File: src/rtl/program_sequencer_if.sv
// Program sequencer bus: branch strobes and target in, fetch address and
// sequencer status out. The sequencer takes the master side.
interface program_sequencer_if #(
    parameter int ADDR_W      = 8,
    parameter int STACK_DEPTH = 4
);
    localparam int SPW = $clog2(STACK_DEPTH) + 1;

    logic              hold;
    logic              jmp;
    logic              jmp_nz;
    logic              call;
    logic              ret;
    logic [ADDR_W-1:0] jmp_addr;
    logic              r_eq_0;
    logic [ADDR_W-1:0] pm_addr;
    logic [ADDR_W-1:0] pc;
    logic [SPW-1:0]    sp;
    logic              stack_err;
    logic [7:0]        from_PS;

    modport master (
        input  hold, jmp, jmp_nz, call, ret, jmp_addr, r_eq_0,
        output pm_addr, pc, sp, stack_err, from_PS
    );

    modport slave (
        output hold, jmp, jmp_nz, call, ret, jmp_addr, r_eq_0,
        input  pm_addr, pc, sp, stack_err, from_PS
    );
endinterface

File: src/rtl/program_sequencer.sv
// Program sequencer: program counter, combinational next-fetch address,
// jump / conditional jump / call / return with a small LIFO return stack.
module program_sequencer #(
    parameter int ADDR_W      = 8,
    parameter int STACK_DEPTH = 4
) (
    input logic               clk,
    input logic               reset_n,
    program_sequencer_if.master bus
);
    localparam int SPW = $clog2(STACK_DEPTH) + 1;
    localparam int IW  = SPW - 1;

    logic [ADDR_W-1:0] pc_q, pc_d;
    logic [SPW-1:0]    sp_q, sp_d;
    logic              err_q, err_d;
    logic [ADDR_W-1:0] stk_q [STACK_DEPTH];

    logic [ADDR_W-1:0] pc_inc;
    logic [IW-1:0]     push_idx, top_idx;
    logic              stk_full, stk_empty;
    logic              push;

    assign pc_inc    = pc_q + ADDR_W'(1);
    // Index bits alone address the stack; at sp == STACK_DEPTH they wrap to 0,
    // so top_idx still lands on the last entry.
    assign push_idx  = sp_q[IW-1:0];
    assign top_idx   = sp_q[IW-1:0] - IW'(1);
    assign stk_full  = (sp_q == SPW'(STACK_DEPTH));
    assign stk_empty = (sp_q == '0);

    // Next-address select in priority order, plus stack/err bookkeeping.
    always_comb begin
        pc_d  = pc_inc;
        sp_d  = sp_q;
        err_d = err_q;
        push  = 1'b0;
        if (!reset_n) begin
            pc_d = '0;
        end else if (bus.hold) begin
            pc_d = pc_q;
        end else if (bus.ret) begin
            if (!stk_empty) begin
                pc_d = stk_q[top_idx];
                sp_d = sp_q - SPW'(1);
            end else begin
                err_d = 1'b1;
            end
        end else if (bus.call) begin
            pc_d = bus.jmp_addr;
            if (stk_full) begin
                err_d = 1'b1;
            end else begin
                push = 1'b1;
                sp_d = sp_q + SPW'(1);
            end
        end else if (bus.jmp) begin
            pc_d = bus.jmp_addr;
        end else if (bus.jmp_nz && !bus.r_eq_0) begin
            pc_d = bus.jmp_addr;
        end
    end

    // PC, stack pointer and sticky error register.
    always_ff @(posedge clk or negedge reset_n) begin
        if (!reset_n) begin
            pc_q  <= '0;
            sp_q  <= '0;
            err_q <= 1'b0;
        end else begin
            pc_q  <= pc_d;
            sp_q  <= sp_d;
            err_q <= err_d;
        end
    end

    // Return stack storage; a pop only moves sp, contents stay put.
    always_ff @(posedge clk or negedge reset_n) begin
        if (!reset_n) begin
            for (int i = 0; i < STACK_DEPTH; i++) stk_q[i] <= '0;
        end else if (push) begin
            stk_q[push_idx] <= pc_inc;
        end
    end

    assign bus.pm_addr   = pc_d;
    assign bus.pc        = pc_q;
    assign bus.sp        = sp_q;
    assign bus.stack_err = err_q;

    generate
        if (ADDR_W >= 8) begin : g_dbg_trunc
            assign bus.from_PS = pc_q[7:0];
        end else begin : g_dbg_ext
            assign bus.from_PS = {{(8-ADDR_W){1'b0}}, pc_q};
        end
    endgenerate
endmodule

File: src/flat_wrapper.sv
// flat-port wrapper written by rule: the top's interface ports become plain ports
module program_sequencer_flat 
#(
    parameter int ADDR_W      = 8,
    parameter int STACK_DEPTH = 4
)
  (clk, reset_n, bus_hold, bus_jmp, bus_jmp_nz, bus_call, bus_ret, bus_jmp_addr, bus_r_eq_0, bus_pm_addr, bus_pc, bus_sp, bus_stack_err, bus_from_PS);
  program_sequencer_if #(.ADDR_W(ADDR_W), .STACK_DEPTH(STACK_DEPTH)) bus_i ();
  input logic clk;
  input logic reset_n;
  input wire logic [$bits(bus_i.hold)-1:0] bus_hold;
  input wire logic [$bits(bus_i.jmp)-1:0] bus_jmp;
  input wire logic [$bits(bus_i.jmp_nz)-1:0] bus_jmp_nz;
  input wire logic [$bits(bus_i.call)-1:0] bus_call;
  input wire logic [$bits(bus_i.ret)-1:0] bus_ret;
  input wire logic [$bits(bus_i.jmp_addr)-1:0] bus_jmp_addr;
  input wire logic [$bits(bus_i.r_eq_0)-1:0] bus_r_eq_0;
  output wire logic [$bits(bus_i.pm_addr)-1:0] bus_pm_addr;
  output wire logic [$bits(bus_i.pc)-1:0] bus_pc;
  output wire logic [$bits(bus_i.sp)-1:0] bus_sp;
  output wire logic [$bits(bus_i.stack_err)-1:0] bus_stack_err;
  output wire logic [$bits(bus_i.from_PS)-1:0] bus_from_PS;
  assign bus_i.hold = bus_hold;
  assign bus_i.jmp = bus_jmp;
  assign bus_i.jmp_nz = bus_jmp_nz;
  assign bus_i.call = bus_call;
  assign bus_i.ret = bus_ret;
  assign bus_i.jmp_addr = bus_jmp_addr;
  assign bus_i.r_eq_0 = bus_r_eq_0;
  assign bus_pm_addr = bus_i.pm_addr;
  assign bus_pc = bus_i.pc;
  assign bus_sp = bus_i.sp;
  assign bus_stack_err = bus_i.stack_err;
  assign bus_from_PS = bus_i.from_PS;
  program_sequencer #(.ADDR_W(ADDR_W), .STACK_DEPTH(STACK_DEPTH)) u_core (.clk(clk), .reset_n(reset_n), .bus(bus_i));
endmodule
File: config.mk
export PLATFORM = asap7
export DESIGN_NAME = program_sequencer_flat
export DESIGN_NICKNAME = d
export VERILOG_FILES = /design/src/rtl/program_sequencer_if.sv /design/src/rtl/program_sequencer.sv /design/src/flat_wrapper.sv
export SDC_FILE = /design/constraint.sdc
export NUM_CORES = 1
export LEC_CHECK = 0
export BUFFER_PORTS_ARGS = -buffer_cell BUFx2_ASAP7_75t_R
export CAP_MARGIN = 20
export CORE_MARGIN = 0.75
export CORE_UTILIZATION = 52
export CORNER = WC
export DETAILED_ROUTE_END_ITERATION = 8
export GPL_ROUTABILITY_DRIVEN = 0
export GPL_TIMING_DRIVEN = 0
export HOLD_SLACK_MARGIN = 8.0
export PLACE_DENSITY = 0.78
export SYNTH_ARGS = -nofsm -noshare
export SYNTH_HDL_FRONTEND = slang
export SYNTH_SLANG_ARGS = --single-unit
File: constraint.sdc
# times in ps, capacitances in fF
create_clock -name clk -period 500 [get_ports clk]
set_input_delay 100 -clock clk [delete_from_list [all_inputs] [get_ports clk]]
set_output_delay 100 -clock clk [all_outputs]
set_load 1 [all_outputs]
After elaboration in Yosys (flattened, before gate mapping)

Index checks and enable logic that the tools add are counted.

Flip-flop bits (word level): 44
Latch bits: 0
Memory bits (writable): 0
Bits in read-only memories: 0
Memories kept: 0

Add/sub/neg operators: 4
Multipliers: 0
Div/mod/pow operators: 0
$lt $le $gt $ge: 3
Eq/ne operators: 4
Shift operators: 0
Mux-type cells: 26
Bitwise gates (word level): 3
Reductions and logical operators: 8

Operators with widths:

| kind                | number |
|---|---|
| $mux 8              | 10 |
| $bwmux 32           | 1 |
| $bmux 8 s2          | 1 |
| $demux 8 s2         | 1 |
| $mux 3              | 4 |
| $reduce_and 5->1    | 2 |
| $mux 1              | 9 |
| $add 8x1->8 const B | 1 |
| $ge 3x3->1 const B  | 2 |
| $not 2->3           | 2 |
| $ne 2x2->1 const B  | 2 |
| $reduce_bool 2->1   | 2 |
| $add 3x1->3 const B | 1 |
| $eq 3x3->1 const B  | 1 |
| $logic_not 3->1     | 1 |
| $lt 3x1->1 const B  | 1 |
| $sub 3x1->3 const B | 1 |
| $logic_and 1x1->1   | 2 |
| $ne 2x1->1 const B  | 1 |
| $sub 2x1->2 const B | 1 |
| $logic_not 1->1     | 1 |
| $not 1->1           | 1 |

Logic depth before layout (Yosys ltp)

Gate-level depths: netlist of run 1.

Depth after elaboration: 9
Gate-level depth with buffers: 8
Mapped depth without buffers: 5

Least setup slack after synthesis of run 1

Ideal clock, no wire load.

Path type: flip-flop to output port
Start point: reg u_core.pc_q[0], in the netlist u_core.bus.from_PS[0]
End point: out bus_pm_addr[5]
Arrival time: 410.6 ps
Data required time: 400.0 ps
Path slack: -10.6 ps
Cell stages (with the launch flop): 8
Buffers on the path: 2
Cells stage by stage: DFFASRHQNx1 BUFx6f OR4x1 OR3x1 AND2x4 AO32x1 OA211x2 BUFx6f

Cells in the longest elaborated chain, start to end: 7
Elaborated cells between the ends (all ways): 8
Classes of those cells: 1 x add/sub; 7 x mux

RTL lines:

| item                   | RTL line                | RTL |
|---|---|---|
| start, declared        | program_sequencer.sv:14 | `logic [ADDR_W-1:0] pc_q, pc_d;` |
| start signal, assigned | program_sequencer.sv:71 | `pc_q <= pc_d;` |
| $add 8x1->8 *          | program_sequencer.sv:24 | `assign pc_inc = pc_q + ADDR_W'(1);` |
| $mux 8                 | program_sequencer.sv:59 | `end else if (bus.jmp_nz && !bus.r_eq_0) begin` |
| $mux 8                 | program_sequencer.sv:57 | `end else if (bus.jmp) begin` |
| $mux 8                 | program_sequencer.sv:49 | `end else if (bus.call) begin` |
| $mux 8 *               | program_sequencer.sv:42 | `end else if (bus.ret) begin` |
| $mux 8 *               | program_sequencer.sv:40 | `end else if (bus.hold) begin` |
| $mux 8 *               | program_sequencer.sv:38 | `if (!reset_n) begin` |
| end, declared          | flat_wrapper.sv:18      | `output wire logic [$bits(bus_i.pm_addr)-1:0] bus_pm_addr;` |

Mark *: on every way between the ends. The rest lies on a longest branch, timed or not.

Worst setup path in the final report of run 1

Start point: reg u_core.pc_q[1], in the netlist u_core.bus.from_PS[1]
End point: out bus_pm_addr[6]

The elaborated chain is that of the path after synthesis.

==> flow_metrics.tcl, run 1 <==
set metrics [dict create \
    synthArstFlopShare 1.00 \
    cp_slowest_stage_delay_ps 121 \
    clock_path_buffers 2 \
    rows 31 \
    required_ps 400 \
    avgSynthCellArea_um2 0.137 \
    first_global_vias 2796 \
    drtIter0Drc 47 \
    ir_drop_uv 2310 \
    status "finished, violations left" \
    arrival_ps 510 \
    wl_per_cell_um 1.87 \
    fin_skew_ps 9.24 \
    clk_pin_slew_ps 63 \
    diodes 0 \
    synth-seq-cells 44 \
    grt_pass1_wl_um 1340 \
    crit_path_start_kind "register" \
    wl_um 847 \
    cts_tree "done" \
    routed-wl-m3_um 419 \
    worst_path_most_repeated_cell "BUFx3" \
    post-synth-top-count-cell "DFFASRHQNx1" \
    first_pass_iters 4 \
    hold_viol 0 \
    slew-limit-headroom 0.311 \
    criticalPathCategory "register to output port" \
    layout-drive-gt1-share 0.442 \
    track_usage 0.106 \
    cts-buffers-inserted 5 \
    ys_types 29 \
    worst_pin_slew_ps 221 \
    synth-main-ff-cell "DFFASRHQNx1" \
    ys_warn_count 1 \
    clock_sinks 44 \
    min_path_type "input port to async pin" \
    ant_nets 0 \
    drc_errors 0 \
    synth_commonest_cells "44 x DFFASRHQNx1, 40 x NAND2x1, 40 x OA21x2, 25 x AO21x1, 25 x INVx1" \
    die_w_um 10.1 \
    finalNetCount 407 \
    r2r_end "u_core.stk_q[5]$_DFFE_PN0P_" \
    overflow 0 \
    die_h_um 10.1 \
    crit_chain "OR4x1 -> OR3x1 -> BUFx3 -> XNOR2x2 -> AND2x2 -> OA21x2 -> BUFx3" \
    crit_path_end_kind "output port" \
    synth_top_area_cell "DFFASRHQNx1" \
    rsz0062_at_grt "true" \
    hold_slack_ps 39.0 \
    port_buffers 42 \
    topRoutingLayerUsed "M5" \
    syn_area_um2 38.5 \
    grt_max_degree 47 \
    netlist_instances 281 \
    crit_path_max_fanout 4 \
    ios 44 \
    cap_violations 0 \
    drt-m2-wl_um 289 \
    slew_violations 0 \
    dp_hpwl_um 600 \
    yosysSeqAreaShare 0.433 \
    reg2reg_depth 8 \
    place_ws_ps -118 \
    vias 3057 \
    areaGrowthSynthToFinish_pct 24.5 \
    violations "negative setup slack" \
    root_buffer "BUFx2" \
    design.core.area_um2 71.9 \
    fin_crit_ps 610 \
    slowest_stage "DFFASRHQNx1" \
    fmax_mhz 1640 \
    h-tree-depth 2 \
    clkLatencyLatePin_ps 84 \
    post-synth-top-area-fraction 0.433 \
    finalSetupViolations 8 \
    synth.area.top_cells "DFFASRHQNx1 43%, OA21x2 11%, NAND2x1 9.1%, AO21x1 5.7%, OA211x2 3.9%" \
    setup_slack_ps -110 \
    via_per_inst 6.75 \
    wl_m4_um 108 \
    power.leakage_nw 483 \
    p_per_area_nw_per_um2 8630 \
    rrSetupSlack_ps 17 \
    min_period_over_period 1.22 \
    initial_utilization 0.536 \
    r2r_start "u_core.bus.sp[1]$_DFFE_PN0P_" \
    die_area_um2 102 \
]
## power by group
part | internal [W] | leakage (nW) | switching, W
Clock | 0.0000155 | 10.4 | 0.0000264
Combinational | 0.000124 | 364 | 0.000102
Sequential | 0.000125 | 109 | 0.0000211
Total | 0.000265 | 483 | 0.000149
## routing by layer
metal | vias up | GRT usage
M3 | 229 | 0.209
M7 | - | 0
M4 | 42 | 0.0329
M1 | 1111 | -
M2 | 1675 | 0.252
M6 | 0 | 0
M5 | 0 | 0.0275
## logic make-up after synthesis
group / synth area share
XOR/XNOR: 0.0337
buffers and inverters: 0.0904
flip-flops: 0.433
AO/OA/AOI/OAI: 0.258
AND/OR/NAND/NOR: 0.184
other: 0.00114
## per-stage QoR
stage | total power, W | area, um^2 | std cells | setup TNS (ps) | utilization
after detailed placement | 0.000350 | 45.3 | 428 | -2575 | 0.630
final | 0.000414 | 48.0 | 453 | -783 | 0.668
after global routing | 0.000430 | 48.0 | 453 | -929 | 0.668
after CTS | 0.000411 | 47.7 | 450 | -838 | 0.664
after global placement | 0.000348 | 45.3 | 428 | -2538 | 0.630
after floorplan | 0.000313 | 40.4 | 324 | -1.67 | -
## sequential cells by signal, indices dropped and copies added (netlist names)
name	cells
u_core.stk_q	32
u_core.bus.from_PS	8
u_core.bus.sp	3
u_core.bus.stack_err	1
## placed cells by master, fill, tap and decap left out, drive strengths merged
cell | Yosys | routed
OR4 | 3 | 3
NAND3 | 1 | 1
BUF | 28 | 94
OR3 | 5 | 5
AND5 | 1 | 1
NAND2 | 40 | 40
XOR2 | 2 | 2
XNOR2 | 6 | 6
AO221 | 3 | 3
TIEHI | 1 | 44
INV | 27 | 28
OA31 | 1 | 1
OR5 | 1 | 1
OA21 | 40 | 40
AND2 | 6 | 6
OA211 | 13 | 13
DFFASRHQN | 44 | 44
AO32 | 5 | 5
NOR2 | 7 | 7
AND3 | 7 | 7
OR2 | 6 | 6
OAI21 | 8 | 8
AO21 | 25 | 25
AND4 | 1 | 1
## how the worst max path moves through the flow
stage / startpoint / endpoint / slack (ps) / depth (start not counted)
2_1_floorplan: u_core.bus.from_PS[0]$_DFF_PN0_ / bus_pm_addr[5] / -2 / 7
3_3_place_gp: reset_n / u_core.stk_q[4]$_DFFE_PN0P_ / -114 / 7
3_5_place_dp: reset_n / u_core.stk_q[5]$_DFFE_PN0P_ / -118 / 7
4_1_cts: u_core.bus.from_PS[0]$_DFF_PN0_ / bus_pm_addr[6] / -124 / 8
5_1_grt: u_core.bus.from_PS[1]$_DFF_PN0_ / bus_pm_addr[6] / -127 / 7
6_report: u_core.bus.from_PS[1]$_DFF_PN0_ / bus_pm_addr[6] / -110 / 7
## repair_timing
action	CTS	global route
endpoints found under the setup margin	10	10
pin swaps	18	19
gates cloned	1	0
endpoints found under the hold margin	0	0
gates resized for setup	19	5
setup buffers	15	4
hold buffers	0	0
## cell type report
| class | instances | area (um^2) |
|---|---|---|
| Timing Repair Buffer | 62 | 4.74 |
| Tap cell | 62 | 1.81 |
| Inverter | 27 | 1.22 |
| Tie cell | 44 | 1.92 |
| Fill cell | 400 | 23.9 |
| Buffer | 26 | 2.43 |
| Clock inverter | 1 | 0.0875 |
| Clock buffer | 6 | 0.569 |
| Multi-Input combinational cell | 181 | 18.5 |
| Sequential cell | 44 | 16.7 |
## worst max-delay path, delay by kind of cell, from the launching register on
family | cells | cell delay, ps
AOI/OAI and AO/OA | 1 | 38
xor gates and xnor gates | 1 | 40
buffers and inverters | 2 | 61
DFF | 1 | 121
and+or+nand+nor | 3 | 166
(Power assumes the default switching activity.)
==> inputs of run 2 (changes only) <==
clock period = 550 ps   (was 500 ps; I/O delays follow)
==> flow_metrics.tcl, run 2 (synthesis results as in run 1) <==
set metrics [dict create \
    place_inst 428 \
    cts_tree "done" \
    drtIter0Drc 38 \
    dpl_cell_area_um2 45.3 \
    hold_slack_ps 13.4 \
    areaGrowthSynthToFinish_pct 26.3 \
    via_per_inst 6.67 \
    final_common_cell "BUFx2" \
    multi_input_area_um2 18.5 \
    crit_path_start_kind "register" \
    design.core.area_um2 71.9 \
    slew_violations 0 \
    power.leakage_nw 498 \
    worst_pin_slew_ps 94.7 \
    fin_crit_ps 610 \
    root_buffer "BUFx2" \
    status "finished, violations left" \
    fin_skew_ps 10.5 \
    num-fill-cells 376 \
    layout-drive-gt1-share 0.439 \
    h-tree-depth 2 \
    ctsHoldBuffers 0 \
    overflow 0 \
    first_global_vias 2813 \
    clkLatencyLatePin_ps 86 \
    cts-buffers-inserted 5 \
    finalSetupViolations 8 \
    hold_viol 0 \
    drt-m2-wl_um 283 \
    die_w_um 10.1 \
    rrSetupSlack_ps 74 \
    finalNetCount 407 \
    arrival_ps 500 \
    routed-wl-m3_um 450 \
    setup_slack_ps -59.8 \
    min_period_over_period 1.11 \
    ios 44 \
    slew-limit-headroom 0.704 \
    design_area_um2 48.7 \
    drc_errors 0 \
    reg2reg_depth 8 \
    criticalPathCategory "register to output port" \
    r2r_start "u_core.bus.sp[1]$_DFFE_PN0P_" \
    grt_max_degree 47 \
    crit_path_end_kind "output port" \
    stdcell_count 454 \
    wl_um 862 \
    cap_violations 0 \
    first_pass_iters 4 \
    p_per_area_nw_per_um2 7870 \
    r2r_end "u_core.stk_q[4]$_DFFE_PN0P_" \
    die_h_um 10.1 \
    die_area_um2 102 \
    largest_reg_flops 32 \
    ant_nets 0 \
    fmax_mhz 1640 \
    diodes 0 \
    wl_per_cell_um 1.90 \
    violations "negative setup slack" \
    utilization 0.677 \
    clock_sinks 44 \
    track_usage 0.106 \
    crit_path_max_fanout 3 \
    fin_setup_tns_ps -441 \
    rsz0062_at_grt "true" \
    ir_drop_uv 2350 \
    vias 3030 \
    grt_pass1_wl_um 1350 \
    clk_pin_slew_ps 62 \
    required_ps 440 \
    min_path_type "input port to async pin" \
    regMostFlops "u_core.stk_q" \
    port_buffers 42 \
    clock_path_buffers 2 \
    initial_utilization 0.536 \
    final_cell_mix "69 x BUFx2, 44 x DFFASRHQNx1, 44 x TIEHIx1" \
    rows 31 \
    wl_m4_um 97 \
    seq_area_um2 16.7 \
    dp_hpwl_um 605 \
]
-- run 2: cell count changes in the layout (fill, tap and decap cells not counted), sizes merged --
cell / previous run / this run
BUF: 94 / 95
-- run 2: worst max-delay path by stage --
stage	to	startpoint	depth (start not counted)	slack [ps]
final	bus_pm_addr[6]	u_core.bus.from_PS[2]$_DFF_PN0_	7	-60
after CTS	bus_pm_addr[6]	u_core.bus.from_PS[0]$_DFF_PN0_	8	-69
after global placement	u_core.stk_q[4]$_DFFE_PN0P_	reset_n	7	-80
after floorplan	bus_pm_addr[5]	u_core.bus.from_PS[0]$_DFF_PN0_	7	29
after detailed placement	u_core.stk_q[4]$_DFFE_PN0P_	reset_n	7	-85
after global routing	bus_pm_addr[7]	u_core.bus.sp[1]$_DFFE_PN0P_	7	-72
-- run 2: worst max-delay path, stage by stage, from the launching register on --
cell,delay (ps)
DFFASRHQNx1,112
OR4x1,76
OR3x1,58
BUFx3,33
XNOR2x2,41
AND2x2,30
OA21x2,38
BUFx3,29
-- run 2: timing repair --
item	CTS	global route
gates resized for setup	21	12
gates cloned	1	0
endpoints found under the setup margin	8	8
setup buffers	14	3
pin swaps	17	11
-- run 2: metrics by stage --
stage | setup WS [ps] | power (W)
global placement | -80.1 | 0.000315
finish | -59.8 | 0.000383
detailed placement | -84.6 | 0.000317
CTS | -68.6 | 0.000374
global route | -71.5 | 0.000397
floorplan | 29.4 | 0.000285
-- run 2: where the power goes --
group	switching (W)	total, W	internal (W)
logic	0.0000930	0.000211	0.000118
registers	0.0000196	0.000133	0.000113
clock network	0.0000242	0.0000384	0.0000142
total	0.000137	0.000383	0.000246
-- run 2: metal layers --
| layer | global-route usage | share of wire | up-vias |
|---|---|---|---|
| M3 | 0.216 | 0.52 | 242 |
| M5 | 0.0267 | 0.035 | 0 |
| M4 | 0.0288 | 0.11 | 41 |
| M7 | 0 | 0 | - |
| M6 | 0 | 0 | 0 |
| M2 | 0.244 | 0.33 | 1635 |
| M1 | - | - | 1112 |
-- run 2: cell type report --
class / instances / share of cell area
Timing Repair Buffer: 62 / 0.110
Sequential cell: 44 / 0.343
Buffer: 26 / 0.0515
Multi-Input combinational cell: 181 / 0.379
Tap cell: 62 / 0.0372
Tie cell: 44 / 0.0396
Clock buffer: 7 / 0.0126
Clock inverter: 1 / 0.00180
Inverter: 27 / 0.0252
==> inputs of run 3 (changes only) <==
BUFFER_PORTS_ARGS = not set   (was -buffer_cell BUFx2_ASAP7_75t_R)
CORE_UTILIZATION = 57   (was 52)
DONT_BUFFER_PORTS = 1   (was not set)
==> flow_metrics.tcl, run 3 (synthesis results as in run 1) <==
set metrics [dict create \
    reg2reg_depth 7 \
    violations "negative setup slack" \
    arrival_ps 484 \
    final_cell_mix "44 x DFFASRHQNx1, 44 x TIEHIx1, 40 x OA21x2" \
    r2r_start "u_core.bus.sp[1]$_DFFE_PN0P_" \
    p_int_w 0.000238 \
    diodes 0 \
    p_clk_frac 0.101 \
    cts-buffers-inserted 5 \
    die_area_um2 94.5 \
    p_per_area_nw_per_um2 8230 \
    slowest_stage "DFFASRHQNx1" \
    crit_chain "OR4x1 -> OR3x1 -> AND2x4 -> AO32x1 -> OA211x2 -> BUFx6f" \
    required_ps 440 \
    min_path_type "input port to async pin" \
    pwr-share-seq 0.361 \
    h-tree-depth 2 \
    path_buf_inv 1 \
    ant_nets 0 \
    r2r_end "u_core.stk_q[4]$_DFFE_PN0P_" \
    rows 30 \
    cp_top_family "simple AND/OR/NAND/NOR gates" \
    ios 44 \
    die_h_um 9.72 \
    drc_errors 0 \
    fin_crit_ps 594 \
    slew_violations 0 \
    grt_max_degree 45 \
    wl_um 823 \
    vias 2820 \
    min_period_over_period 1.08 \
    clkLatencyLatePin_ps 83 \
    place_ws_ps 8.67 \
    worst_pin_slew_ps 117 \
    setup_slack_ps -44.0 \
    power.leakage_nw 429 \
    regMostFlops "u_core.stk_q" \
    track_usage 0.106 \
    overflow 0 \
    first_pass_iters 4 \
    layout-drive-gt1-share 0.369 \
    status "finished, violations left" \
    die_w_um 9.72 \
    first_global_vias 2548 \
    clock_sinks 44 \
    power_switching_w 0.000132 \
    rrSetupSlack_ps 89 \
    crit_path_start_kind "register" \
    hold_slack_ps 14.6 \
    p_total_w 0.000370 \
    crit_path_end_kind "output port" \
    hold_viol 0 \
    fin_skew_ps 8.86 \
    routed-wl-m3_um 420 \
    dp_hpwl_um 583 \
    cts_tree "done" \
    clk_pin_slew_ps 61 \
    slew-limit-headroom 0.635 \
    swShare 0.356 \
    design.core.area_um2 66.5 \
    finalNetCount 362 \
    ir_drop_uv 2220 \
    initial_utilization 0.580 \
    crit_path_max_fanout 3 \
    drtIter0Drc 39 \
    clock_path_buffers 2 \
    via_per_inst 6.93 \
    p_comb_frac 0.538 \
    grt_pass1_wl_um 1270 \
    cap_violations 0 \
    port_buffers 0 \
    fmax_mhz 1680 \
    finalSetupViolations 8 \
    wl_per_cell_um 2.02 \
    cp_slowest_stage_delay_ps 112 \
    root_buffer "BUFx2" \
    rsz0062_at_grt "true" \
    drt-m2-wl_um 275 \
    areaGrowthSynthToFinish_pct 16.7 \
    wl_m4_um 94 \
    criticalPathCategory "register to output port" \
    largest_reg_flops 32 \
]
==> run 3: cell types whose count changed in the layout (fill, tap and decap cells not counted), sizes merged <==
cell / delta
INV: -1
BUF: -44
==> run 3: stage by stage <==
stage	setup TNS, ps	utilization	std cells	instance area (um^2)
after global routing	-350	0.677	407	45.0
after CTS	-272	0.671	404	44.6
final	-235	0.677	407	45.0
after detailed placement	0	0.634	384	42.2
after global placement	0	0.634	384	42.2
after floorplan	0	-	324	40.4
==> run 3: layout make-up <==
class                   count  area, um^2
plain buffers              27        2.65
fillers                   350        21.5
tie cells                  44        1.92
repair buffers             16        1.56
clock buffers               8       0.685
flip-flops and latches     44        16.7
inverters                  27        1.21
multi-input cells         181        18.5
well taps                  60        1.75
==> run 3: repair_timing <==
item,CTS,global route
hold endpoints to repair,44,0
setup buffers,11,4
endpoints found under the setup margin,8,8
hold buffers,1,0
pin swaps,13,8
==> run 3: layer usage <==
metal	share of wire	GRT usage	up-vias
M2	0.33	0.244	1528
M6	0.0012	0	0
M5	0.036	0.0313	2
M4	0.11	0.0228	43
M1	-	-	1022
M3	0.51	0.218	225
M7	0	0	-
==> run 3: power groups by stage <==
stage                     logic [W]  registers [W]  clock network (W)
after floorplan            0.000151       0.000134                  0
after global placement     0.000168       0.000136                  0
after detailed placement   0.000169       0.000137                  0
after CTS                  0.000193       0.000134          0.0000376
after global routing       0.000208       0.000135          0.0000397
final                      0.000199       0.000134          0.0000374
==> run 3: worst reg2reg max path, stage delays in order (launching register included) <==
cell         delay (ps)
DFFASRHQNx1         103
BUFx6f               42
INVx2                42
AND5x1               86
NAND2x1              50
BUFx3                59
NAND2x1              22
OA21x2               34
==> run 3: worst max-delay path by stage <==
stage                     slack [ps]  cells past startpoint                             from             end
after floorplan                   29                      7  u_core.bus.from_PS[0]$_DFF_PN0_  bus_pm_addr[5]
after global placement             9                      7  u_core.bus.from_PS[0]$_DFF_PN0_  bus_pm_addr[5]
after detailed placement           9                      7  u_core.bus.from_PS[0]$_DFF_PN0_  bus_pm_addr[5]
after CTS                        -57                      7  u_core.bus.from_PS[0]$_DFF_PN0_  bus_pm_addr[5]
after global routing             -56                      6  u_core.bus.from_PS[1]$_DFF_PN0_  bus_pm_addr[5]
final                            -44                      6  u_core.bus.from_PS[1]$_DFF_PN0_  bus_pm_addr[5]
